## config.mk

```make
export PLATFORM = ihp-sg13g2
export DESIGN_NAME = button_debounce
export DESIGN_NICKNAME = d
export VERILOG_FILES = /design/src/rtl/button_debounce.sv
export SDC_FILE = /design/constraint.sdc
export NUM_CORES = 1
export LEC_CHECK = 0
export ABC_AREA = 1
export BUFFER_PORTS_ARGS = -buffer_cell sg13g2_buf_2
export CAP_MARGIN = 20
export CORE_ASPECT_RATIO = 1.5
export CORE_MARGIN = 35
export CORE_UTILIZATION = 45
export CTS_CLUSTER_DIAMETER = 30
export CTS_CLUSTER_SIZE = 6
export DETAILED_ROUTE_END_ITERATION = 12
export PLACE_DENSITY = 0.66
export SETUP_SLACK_MARGIN = 0.3
export SYNTH_ARGS = -nofsm -noshare
export SYNTH_HDL_FRONTEND = slang
export SYNTH_SLANG_ARGS = --single-unit
```

## constraint.sdc

```tcl
create_clock -name clock -period 1.4 [get_ports clock]
set_input_delay 0.07 -clock clock [delete_from_list [all_inputs] [get_ports clock]]
set_output_delay 0.07 -clock clock [all_outputs]
set_load 0.05 [all_outputs]
```

## src/rtl/button_debounce.sv

```systemverilog
// Four-button debouncer with single-press arbitration and lockout on multi-press.
// Optional auto-repeat while a press is held: define BUTTON_AUTOREPEAT_EN.
module button_debounce #(
    parameter int DEBOUNCE_CYCLES = 250000,
    parameter int HOLD_CYCLES     = 25000000,
    parameter int REPEAT_CYCLES   = 5000000
) (
    input  logic       clock,
    input  logic       reset,
    input  logic [3:0] btn_raw,
    output logic [3:0] button,
    output logic       press
);
    localparam int            DW       = (DEBOUNCE_CYCLES > 1) ? $clog2(DEBOUNCE_CYCLES) : 1;
    localparam logic [DW-1:0] DB_LAST  = DW'(DEBOUNCE_CYCLES - 1);
    localparam logic [3:0]    RELEASED = 4'b1111;

    typedef enum logic [1:0] {IDLE, PRESSED, LOCKOUT} state_t;

    logic [3:0]    s1, s2, stable;
    logic [DW-1:0] db_cnt [4];
    state_t        state;
    logic [3:0]    pattern;

`ifdef BUTTON_AUTOREPEAT_EN
    localparam int            HW        = (HOLD_CYCLES > 1) ? $clog2(HOLD_CYCLES) : 1;
    localparam int            RW        = (REPEAT_CYCLES > 1) ? $clog2(REPEAT_CYCLES) : 1;
    localparam logic [HW-1:0] HOLD_LAST = HW'(HOLD_CYCLES - 1);
    localparam logic [RW-1:0] REP_LAST  = RW'(REPEAT_CYCLES - 1);

    logic [HW-1:0] hold_cnt;
    logic [RW-1:0] rep_cnt;
    logic          repeating;
`else
    // Hold and repeat timing only matter when auto-repeat is built.
    logic unused_cfg;
    assign unused_cfg = (HOLD_CYCLES > 0) && (REPEAT_CYCLES > 0);
`endif

    always_ff @(posedge clock) begin
        if (reset) begin
            s1 <= RELEASED;
            s2 <= RELEASED;
        end else begin
            s1 <= btn_raw;
            s2 <= s1;
        end
    end

    // NOTE: db_cnt is a small flop array, not a RAM, so it is cleared with the rest of reset.
    always_ff @(posedge clock) begin
        if (reset) begin
            stable <= RELEASED;
            for (int i = 0; i < 4; i++) db_cnt[i] <= '0;
        end else begin
            for (int i = 0; i < 4; i++) begin
                if (s2[i] == stable[i]) begin
                    db_cnt[i] <= '0;
                end else if (db_cnt[i] >= DB_LAST) begin
                    stable[i] <= s2[i];
                    db_cnt[i] <= '0;
                end else begin
                    db_cnt[i] <= db_cnt[i] + 1'b1;
                end
            end
        end
    end

    always_ff @(posedge clock) begin
        if (reset) begin
            state   <= IDLE;
            pattern <= RELEASED;
            button  <= RELEASED;
            press   <= 1'b0;
`ifdef BUTTON_AUTOREPEAT_EN
            hold_cnt  <= '0;
            rep_cnt   <= '0;
            repeating <= 1'b0;
`endif
        end else begin
            // NOTE: press defaults low every cycle; a later non-blocking write in this block wins.
            press <= 1'b0;
            case (state)
                IDLE: begin
                    button <= RELEASED;
                    if ($countones(~stable) == 1) begin
                        state   <= PRESSED;
                        pattern <= stable;
                        button  <= stable;
                        press   <= 1'b1;
                    end else if (stable != RELEASED) begin
                        state <= LOCKOUT;
                    end
                end
                PRESSED: begin
                    if (stable != pattern) begin
                        state  <= (stable == RELEASED) ? IDLE : LOCKOUT;
                        button <= RELEASED;
                    end
`ifdef BUTTON_AUTOREPEAT_EN
                    else if (!repeating) begin
                        if (hold_cnt >= HOLD_LAST) begin
                            repeating <= 1'b1;
                            rep_cnt   <= '0;
                            button    <= RELEASED;
                        end else begin
                            hold_cnt <= hold_cnt + 1'b1;
                        end
                    end else if (button == RELEASED) begin
                        // End of the one-cycle release gap: re-issue the press.
                        button  <= pattern;
                        press   <= 1'b1;
                        rep_cnt <= rep_cnt + 1'b1;
                    end else if (rep_cnt >= REP_LAST) begin
                        button  <= RELEASED;
                        rep_cnt <= '0;
                    end else begin
                        rep_cnt <= rep_cnt + 1'b1;
                    end
`endif
                end
                LOCKOUT: begin
                    button <= RELEASED;
                    if (stable == RELEASED) state <= IDLE;
                end
                default: begin
                    state  <= IDLE;
                    button <= RELEASED;
                end
            endcase
`ifdef BUTTON_AUTOREPEAT_EN
            // Hold timing restarts on every entry to PRESSED.
            if (state != PRESSED || stable != pattern) begin
                hold_cnt  <= '0;
                rep_cnt   <= '0;
                repeating <= 1'b0;
            end
`endif
        end
    end
endmodule

```

# == Word-level counts from Yosys, hierarchy flattened ==
# Memories as Yosys holds them, arrays and structs flattened.
# Cells that the tools add are included.
# word_totals
elab_cells,129
memories,1
reg_bits,23
ramBits,72
# classes
reduce_logical,8
eq_ne,13
n_addsub,7
magnitude_cmp,4
n_mux,68
n_bitwise,18
# memory_table
memory,words,width,rd,rd_clocked_by_memory_dff,write_ports,line,source
db_cnt,4,18,4,0,4,21,logic [DW-1:0] db_cnt [4];
# ops
op,count
2-to-1 mux 18 bit,12
"adder 18 x 1 -> 18 bit, second input constant",4
">= comparator 18 bit, second input constant",4
2-to-1 mux 1 bit,47
OR 1 bit,12
2-to-1 mux 2 bit,5
AND reduction 2 bit,5
2-to-1 mux 4 bit,2
one-hot mux 4 bit (2 select lines),1
one-hot mux 2 bit (3 select lines),1
NOT 1 bit,5
adder 1 x 1 -> 2 bit,2
== test 1 bit,4
"== test 4 bit, second input constant",1
"inequality test 2 bit, second input constant",2
inequality test 4 bit,1
"inequality test 4 bit, second input constant",1
NOT 4 bit,1
adder 2 x 2 -> 3 bit,1
"== test 3 x 1 -> 1 bit, second input constant",1
"inequality test 3 bit, second input constant",1
AND reduction 3 bit,1
"== test 2 x 1 -> 1 bit, second input constant",1
"== test 2 bit, second input constant",1
2 further kinds,2

# == Depth between registers and ports, before layout ==
# Gate-level depths: netlist of the first run.
# An unclocked memory read counts as a cell.
# depth
depth_word,8
mapped_depth,13
mapped_depth_nobuf,13

# == Worst setup path before layout of the first run ==
# Ideal clock, no wire load.
# synth_path
path_kind,register -> register
startpoint,memory db_cnt[2][0] in the netlist's numbering
endpoint,memory db_cnt[2][16] in the netlist's numbering
slack_ns,-0.011
n_path_buf,0
stages_incl_launch_ff,9
t_arrival_ns,1.285
period_less_slack_ns,1.411
path_cell_list,dfrbpq_1 nand2_2 nor3_2 nand4_1 nor3_2 nand4_1 nor3_2 nand3_1 a21oi_1
# synth_lines
element,line
from (decl),21

==> results of run 1 <==
[per-layer routing]
metal | vias up | GRT usage | wire [um]
Metal2 | 1691 | 0.132 | 8930
Metal3 | 115 | 0.0573 | 4650
Metal4 | 0 | 0.00105 | 817
Metal5 | - | 0 | 0
Metal1 | 2250 | - | -
[logic make-up after synthesis]
group | count (synthesis) | share of synthesized area
AOI/OAI and AO/OA | 63 | 0.0736
xor gates and xnor gates | 2 | 0.00363
buffers and inverters | 92 | 0.0644
DFF | 95 | 0.581
other | 1 | 0.000907
and+or+nand+nor | 254 | 0.276
[power groups by stage]
stage	registers (mW)	logic [mW]	clock network (mW)
floorplan	3.66	0.0613	0
global placement	3.66	0.0769	0
detailed placement	3.66	0.0781	0
CTS	3.63	0.107	2.68
global route	3.63	0.131	2.79
finish	3.63	0.118	2.62
[cell usage in the layout, fill, tap and decap left out, types with 19 or more instances in the layout]
cell	count
nor2_1	44
nor3_2	49
nor2_2	27
nand3_1	19
inv_1	69
nand2_2	29
dfrbpq_1	81
tiehi	95
buf_1	161
a21oi_1	23
nand2_1	34
buf_2	31
o21ai_1	20
[per-stage QoR]
stage	hold WS, ps	total power [mW]
CTS	114	6.42
floorplan	167	3.72
global route	169	6.55
detailed placement	234	3.74
finish	151	6.37
global placement	232	3.74
[timing repair]
item                                   CTS  global route
hold buffers                             4             0
endpoints found under the hold margin    4             0
setup endpoints to repair               83            87
resized for setup                       96            55
setup buffers                          106            39
pin swaps                               48            37
[registers in the layout (all words and copies together) (netlist names)]
| name | cells |
|---|---|
| state | 2 |
| pattern | 4 |
| press | 1 |
| s1 | 4 |
| s2 | 4 |
| db_cnt | 72 |
| stable | 4 |
| button | 4 |
[area by class of cell]
cell class | instances | area (sq um)
timing repair buffer | 198 | 1770
clock buffer | 29 | 836
clock inverter | 1 | 5.44
multi-input combinational | 319 | 3390
fill | 829 | 5350
tie | 95 | 689
sequential | 95 | 4680
inverter | 84 | 501
[worst max path at each step]
stage | startpoint | end | slack [ps] | cells after the start
detailed placement | db_cnt[1][1] | db_cnt[1][16] | -9 | 12
floorplan | db_cnt[2][0] | db_cnt[2][16] | 0.8 | 8
finish | db_cnt[0][1] | db_cnt[0][1] | -130 | 17
CTS | db_cnt[3][1] | db_cnt[3][15] | 60 | 10
global placement | db_cnt[1][0] | db_cnt[1][16] | 50 | 12
global route | db_cnt[3][1] | db_cnt[3][16] | -150 | 9
[worst reg2reg max path, stage by stage (launching register included)]
cell and delay, ps:
dfrbpq_2 190, buf_1 70, buf_1 70, buf_1 70, buf_1 70, buf_1 60
buf_1 70, buf_1 60, buf_1 70, buf_1 80, buf_1 90, buf_1 90
buf_1 80, buf_1 80, buf_1 80, buf_1 70, nor2_1 40, nor3_2 60
==> impl_metrics.env, run 1 <==
export IMPL_status="finished with violations"
export IMPL_violations="max-fanout violations, negative setup slack"
export IMPL_vdd_drop_max_mv=13.6
export IMPL_antenna_found_initial=0
export IMPL_hold_viol_final=0
export IMPL_ys_flop_type="dfrbpq_1"
export IMPL_n_antenna_cell=0
export IMPL_design_area_sq_um=11900
export IMPL_clkPwrFrac=0.412
export IMPL_ff2ff_path_depth=17
export IMPL_internal_power_mw=5.48
export IMPL_overflow=0
export IMPL_cts_buffers_inserted=17
export IMPL_area_growth_pct=48.3
export IMPL_numClockSinks=95
export IMPL_p_switching_mw=0.892
export IMPL_first_pass_iters=4
export IMPL_netlist_area_sq_um=8010
export IMPL_utilization=0.689
export IMPL_die_x_um=179
export IMPL_hpwl_mm=8.53
export IMPL_worst_pin_slew_ps=202
export IMPL_p_per_area_nw_per_um2=537
export IMPL_drive_above_1_share=0.259
export IMPL_clk_latency_ps=300
export IMPL_die_area_sq_um=41700
export IMPL_worstPathRequired_ps=1570
export IMPL_min_to="state[0]"
export IMPL_rsz0062_at_grt="yes"
export IMPL_critPathKind="reg -> reg"
export IMPL_grt_max_degree=17
export IMPL_comb_power_share=0.019
export IMPL_cap_violations=0
export IMPL_cp_top_family="buffers and inverters"
export IMPL_holdCritStartpoint="reset"
export IMPL_finalSetupViolCount=2
export IMPL_grt_pass1_wl_mm=22.4
export IMPL_power_frac_seq=0.570
export IMPL_clk_pin_slew_ps=30
export IMPL_io_buffers=10
export IMPL_avgSynthCellArea_sq_um=15.8
export IMPL_preCtsSetupSlack_ps=-9.06
export IMPL_reg2reg_from="db_cnt[0][1]"
export IMPL_cts_tree="done"
export IMPL_critPathMaxFanout=2
export IMPL_cts_buffer_depth=2
export IMPL_synth_most_common_cell="dfrbpq_1"
export IMPL_htree_levels=4
export IMPL_ys_warn_count=1
export IMPL_ys_seq_area_frac=0.581
export IMPL_synth_area_leaders="dfrbpq_1 (58%), nor2_1 (6.4%), inv_1 (5.7%)"
export IMPL_antenna_left=0
export IMPL_arrival_ps=1710
export IMPL_leakagePower_nw=410
export IMPL_fin_ws_ps=-135
export IMPL_holdCritPathClass="in -> reg"
export IMPL_fin_cells=821
export IMPL_reg2reg_slack_ps=-130
export IMPL_cp_cell_sequence="buf_1 -> buf_1 -> buf_1 -> buf_1 -> buf_1 -> buf_1 -> buf_1 -> buf_1 -> buf_1 -> buf_1 -> buf_1 -> buf_1 -> buf_1 -> buf_1 -> buf_1 -> nor2_1 -> nor3_2"
export IMPL_pin_count=11
export IMPL_yosys_top_cells_count="dfrbpq_1 (95), inv_1 (84), nor2_1 (71), nand2_1 (61), nor3_1 (44)"
export IMPL_nWellTaps=0
export IMPL_rows=42
export IMPL_fmax_mhz=651
export IMPL_startpoint_type="flop"
export IMPL_placed_cell_area_sq_um=9170
export IMPL_clock_skew_ps=6.10
export IMPL_wire_per_inst_um=17.5
export IMPL_maxSlewViolCount=0
export IMPL_period_needed_ps=1530
export IMPL_hold_depth=3
export IMPL_fanout_violations=1
export IMPL_crit_slowest_cell="dfrbpq_2"
export IMPL_grt_pass1_vias=3795
export IMPL_synth_top_area_share=0.581
export IMPL_netlist_instances=507
export IMPL_totalWireLength_mm=14.4
export IMPL_place_congestion=0.473
export IMPL_r2r_end="db_cnt[0][1]"
export IMPL_initial_core_util=0.465
export IMPL_cpPeakStageDelay_ps=190
export IMPL_synth_distinct_cells=25
export IMPL_fin_setup_tns_ps=-163
export IMPL_switching_share=0.140
export IMPL_yosys_area_top_type="dfrbpq_1"
export IMPL_vias=4056
export IMPL_ctsRootBufferMaster="buf_8"
export IMPL_cp_num_buf_inv=15
export IMPL_core_region_area_sq_um=17200
export IMPL_cpMostUsedCell="buf_1"
export IMPL_finalNetCount=816
export IMPL_slew_limit_headroom=0.919
export IMPL_drt_first_iter_violations=187
export IMPL_place_inst=642
export IMPL_synth_seq_cells=95
export IMPL_die_h_um=233
export IMPL_period_share=1.10
export IMPL_end_kind="flop"
export IMPL_grt_use_total=0.0457
export IMPL_via_per_inst=4.94
export IMPL_drcViolationCount=0
No activity file was read; power rests on OpenSTA's default activity.
==> run 2: changes to the inputs <==
- REMOVE_ABC_BUFFERS: not set -> 1
==> impl_metrics.env, run 2 (synthesis gave the netlist of run 1 again) <==
export IMPL_largest_reg_flops=72
export IMPL_leakagePower_nw=428
export IMPL_vdd_drop_max_mv=4.93
export IMPL_vias=3957
export IMPL_fin_setup_tns_ps=-688
export IMPL_antenna_found_initial=0
export IMPL_cts_buffer_depth=2
export IMPL_io_buffers=10
export IMPL_period_needed_ps=1510
export IMPL_p_per_area_nw_per_um2=539
export IMPL_rows=42
export IMPL_final_fill_count=802
export IMPL_metal2Wirelength_mm=9.21
export IMPL_design_area_sq_um=11600
export IMPL_grt_use_total=0.0436
export IMPL_wire_per_inst_um=18.6
export IMPL_dr_wl_metal4_um=562
export IMPL_wl_metal3_mm=4.58
export IMPL_die_h_um=233
export IMPL_final_common_cell="buf_1"
export IMPL_placed_cell_area_sq_um=9060
export IMPL_die_x_um=179
export IMPL_min_to="press"
export IMPL_reg2reg_from="db_cnt[3][0]"
export IMPL_r2r_end="db_cnt[3][15]"
export IMPL_violations="max-fanout violations, negative setup slack"
export IMPL_clock_skew_ps=17.2
export IMPL_fin_ws_ps=-111
export IMPL_critPathKind="reg -> reg"
export IMPL_clk_latency_ps=310
export IMPL_die_area_sq_um=41700
export IMPL_holdCritStartpoint="reset"
export IMPL_cts_buffers_inserted=17
export IMPL_finalNetCount=780
export IMPL_drive_above_1_share=0.288
export IMPL_fanout_violations=1
export IMPL_seq_area_sq_um=4680
export IMPL_antenna_left=0
export IMPL_status="finished with violations"
export IMPL_reg2reg_slack_ps=-110
export IMPL_n_antenna_cell=0
export IMPL_cap_violations=0
export IMPL_critPathMaxFanout=2
export IMPL_grt_max_degree=17
export IMPL_multi_input_area_sq_um=3380
export IMPL_first_pass_iters=4
export IMPL_whs_ps=146
export IMPL_fmax_mhz=662
export IMPL_regMostFlops="db_cnt"
export IMPL_initial_core_util=0.465
export IMPL_slew_limit_headroom=0.909
export IMPL_drt_first_iter_violations=173
export IMPL_hpwl_mm=8.56
export IMPL_totalWireLength_mm=14.4
export IMPL_period_share=1.08
export IMPL_area_growth_pct=45.3
export IMPL_hold_depth=3
export IMPL_overflow=0
export IMPL_cts_tree="done"
export IMPL_end_kind="flop"
export IMPL_top_layer="Metal5"
export IMPL_pin_count=11
export IMPL_worst_pin_slew_ps=229
export IMPL_place_congestion=0.466
export IMPL_startpoint_type="flop"
export IMPL_fin_cells=773
export IMPL_nWellTaps=0
export IMPL_via_per_inst=5.12
export IMPL_worstPathRequired_ps=1590
export IMPL_maxSlewViolCount=0
export IMPL_hold_viol_final=0
export IMPL_drcViolationCount=0
export IMPL_ff2ff_path_depth=12
export IMPL_utilization=0.675
export IMPL_rsz0062_at_grt="yes"
export IMPL_grt_pass1_wl_mm=21.3
export IMPL_core_region_area_sq_um=17200
export IMPL_layout_common_cells="buf_1 (96), tiehi (95), dfrbpq_1 (81)"
export IMPL_grt_pass1_vias=3638
export IMPL_place_inst=645
export IMPL_ctsRootBufferMaster="buf_8"
export IMPL_clk_pin_slew_ps=30
export IMPL_numClockSinks=95
export IMPL_htree_levels=4
export IMPL_finalSetupViolCount=10
export IMPL_holdCritPathClass="in -> reg"
export IMPL_arrival_ps=1700
[run 2: cell types whose count changed in the layout (fill, tap and decap cells not counted), sizes merged]
cell / previous run / this run
buf: 223 / 175
[run 2: worst max-delay path, stage by stage (launching register included)]
cell and delay [ps]:
dfrbpq_2 190, nand2_2 60, nor3_2 110, buf_2 100, buf_2 70, nand4_1 160
nor3_2 130, nand4_1 210, nor3_2 120, buf_2 110, nand3_1 60, nand2_1 50
nor2_1 30
[run 2: layout make-up]
cell class,count,area share
flip-flops and latches,95,0.402
clock inverters,1,0.000468
inverters,84,0.0429
clock buffers,17,0.0644
repair buffers,162,0.140
tie cells,95,0.0593
multi-input cells,319,0.290
[run 2: worst max-delay path by stage]
stage	from	end	slack (ps)
final	db_cnt[3][0]	db_cnt[3][15]	-110
after global routing	db_cnt[0][0]	db_cnt[0][16]	-230
after CTS	db_cnt[3][1]	db_cnt[3][16]	-60
after detailed placement	db_cnt[3][0]	db_cnt[3][16]	-140
after global placement	db_cnt[3][0]	db_cnt[3][15]	-60
after floorplan	db_cnt[2][0]	db_cnt[2][16]	-20
[run 2: report_power, final]
| group | switching [mW] | total [mW] | internal [mW] |
|---|---|---|---|
| Clock | 0.795 | 2.51 | 1.71 |
| Sequential | 0.00603 | 3.63 | 3.62 |
| Combinational | 0.0729 | 0.125 | 0.0520 |
[run 2: per-layer routing]
metal | vias to the layer above | global-route usage
Metal1 | 2154 | -
Metal2 | 1700 | 0.125
Metal3 | 99 | 0.0559
Metal4 | 4 | 0.000524
Metal5 | - | 0
[run 2: metrics by stage]
step	worst slack, ps	power, mW
2_1_floorplan	-15.1	3.71
3_3_place_gp	-62.8	3.74
3_5_place_dp	-135	3.74
4_1_cts	-65.0	6.29
5_1_grt	-231	6.43
6_report	-111	6.26
[run 2: what timing repair did]
action / CTS / global route
hold buffers: 4 / 0
resized for setup: 102 / 96
pin swaps: 37 / 50
endpoints found under the setup margin: 82 / 86
setup buffers: 65 / 41
endpoints found under the hold margin: 4 / 0
==> run 3: changes to the inputs <==
- RECOVER_POWER: not set -> 100
- REMOVE_ABC_BUFFERS: 1 -> not set
- SLEW_MARGIN: not set -> 30
==> impl_metrics.env, run 3 (synthesis gave the netlist of run 1 again) <==
export IMPL_status="finished with violations"
export IMPL_violations="max-fanout violations, negative setup slack"
export IMPL_cpMostUsedCell="buf_1"
export IMPL_vias=4060
export IMPL_die_x_um=179
export IMPL_clk_latency_ps=300
export IMPL_min_to="state[0]"
export IMPL_first_pass_iters=4
export IMPL_die_area_sq_um=41700
export IMPL_cp_num_buf_inv=15
export IMPL_clock_skew_ps=6.39
export IMPL_crit_slowest_cell="dfrbpq_2"
export IMPL_fanout_violations=1
export IMPL_leakagePower_nw=411
export IMPL_grt_pass1_wl_mm=22.4
export IMPL_cpPeakStageDelay_ps=190
export IMPL_end_kind="flop"
export IMPL_n_antenna_cell=0
export IMPL_holdCritStartpoint="reset"
export IMPL_cts_buffers_inserted=17
export IMPL_r2r_end="db_cnt[0][1]"
export IMPL_path_depth=17
export IMPL_startpoint_type="flop"
export IMPL_die_h_um=233
export IMPL_antenna_found_initial=0
export IMPL_worstPathRequired_ps=1570
export IMPL_rows=42
export IMPL_antenna_left=0
export IMPL_worst_pin_slew_ps=238
export IMPL_design_area_sq_um=11800
export IMPL_initial_core_util=0.465
export IMPL_io_buffers=10
export IMPL_cp_top_family="buffers and inverters"
export IMPL_rsz0062_at_grt="yes"
export IMPL_grt_use_total=0.0457
export IMPL_cp_cell_sequence="buf_1 -> buf_1 -> buf_1 -> buf_1 -> buf_1 -> buf_1 -> buf_1 -> buf_1 -> buf_1 -> buf_1 -> buf_1 -> buf_1 -> buf_1 -> buf_1 -> buf_1 -> nor2_1 -> nor3_2"
export IMPL_arrival_ps=1710
export IMPL_period_needed_ps=1540
export IMPL_drcViolationCount=0
export IMPL_largest_reg_flops=72
export IMPL_holdCritPathClass="in -> reg"
export IMPL_grt_max_degree=17
export IMPL_reg2reg_slack_ps=-140
export IMPL_hold_viol_final=0
export IMPL_fin_ws_ps=-136
export IMPL_grt_pass1_vias=3795
export IMPL_overflow=0
export IMPL_core_region_area_sq_um=17200
export IMPL_wire_per_inst_um=17.5
export IMPL_cts_tree="done"
export IMPL_numClockSinks=95
export IMPL_placed_cell_area_sq_um=9170
export IMPL_finalNetCount=816
export IMPL_finalSetupViolCount=2
export IMPL_critPathMaxFanout=2
export IMPL_fmax_mhz=651
export IMPL_layout_common_cells="buf_1 (171), tiehi (95), dfrbpq_1 (83)"
export IMPL_hpwl_mm=8.53
export IMPL_nWellTaps=0
export IMPL_htree_levels=4
export IMPL_preCtsSetupSlack_ps=-9.06
export IMPL_maxSlewViolCount=0
export IMPL_vdd_drop_max_mv=14.1
export IMPL_cts_buffer_depth=2
export IMPL_final_common_cell="buf_1"
export IMPL_cap_violations=0
export IMPL_clk_pin_slew_ps=30
export IMPL_pin_count=11
export IMPL_via_per_inst=4.95
export IMPL_place_congestion=0.473
export IMPL_area_growth_pct=46.9
export IMPL_reg2reg_from="db_cnt[0][1]"
export IMPL_regMostFlops="db_cnt"
export IMPL_ff2ff_path_depth=17
export IMPL_slew_limit_headroom=0.905
export IMPL_hold_depth=3
export IMPL_drt_first_iter_violations=172
export IMPL_drive_above_1_share=0.227
export IMPL_p_per_area_nw_per_um2=541
export IMPL_period_share=1.10
export IMPL_ctsRootBufferMaster="buf_8"
export IMPL_critPathKind="reg -> reg"
export IMPL_totalWireLength_mm=14.4
-- run 3: cell count changes in the layout (fill, tap and decap cells not counted), sizes merged --
cell,before,now
buf,175,223
-- run 3: what timing repair did --
action | CTS | global route
setup endpoints to repair | 83 | 87
hold buffers | 4 | 0
endpoints found under the hold margin | 4 | 0
pin swaps | 48 | 37
gates resized for setup | 96 | 55
setup buffers | 106 | 39
-- run 3: how the worst max path moves through the flow --
stage,end,slack (ps),startpoint
3_3_place_gp,db_cnt[1][16],50,db_cnt[1][0]
2_1_floorplan,db_cnt[2][16],0.8,db_cnt[2][0]
3_5_place_dp,db_cnt[1][16],-9,db_cnt[1][1]
5_1_grt,db_cnt[3][16],-150,db_cnt[3][1]
4_1_cts,db_cnt[3][15],60,db_cnt[3][1]
6_report,db_cnt[0][1],-140,db_cnt[0][1]
-- run 3: per-layer routing --
layer	share of wire	up-vias	routed length, um	global-route usage
Metal5	0	-	0	0
Metal4	0.067	0	967	0.00105
Metal3	0.32	126	4670	0.0573
Metal2	0.61	1685	8760	0.132
Metal1	-	2249	-	-
-- run 3: where the power goes --
group          total, mW  internal (mW)  switching, mW
Sequential          3.63           3.62        0.00603
Combinational      0.113         0.0424         0.0706
Clock               2.62           1.81          0.811
Total               6.36           5.47          0.888
-- run 3: final cells by class --
cell class / instances / area [sq um]
Tie cell: 95 / 689
Multi-Input combinational cell: 319 / 3350
Sequential cell: 95 / 4680
Clock inverter: 1 / 5.44
Fill cell: 852 / 5460
Clock buffer: 29 / 836
Inverter: 84 / 486
Timing Repair Buffer: 198 / 1720
-- run 3: metrics by stage --
| stage | util | std cells | TNS [ps] | hold slack, ps | total power [mW] |
|---|---|---|---|---|---|
| after detailed placement | 0.532 | 642 | -14.0 | 234 | 3.74 |
| after floorplan | - | 601 | 0 | 167 | 3.72 |
| after global placement | 0.532 | 642 | 0 | 232 | 3.74 |
| final | 0.683 | 821 | -150 | 187 | 6.36 |
| after CTS | 0.659 | 782 | 0 | 114 | 6.42 |
| after global routing | 0.683 | 821 | -2740 | 202 | 6.54 |
-- run 3: worst min-delay path, delay by kind of cell --
kind	cells	cell delay (ps)
AO/OA/AOI/OAI	1	60
buffers and inverters	2	280
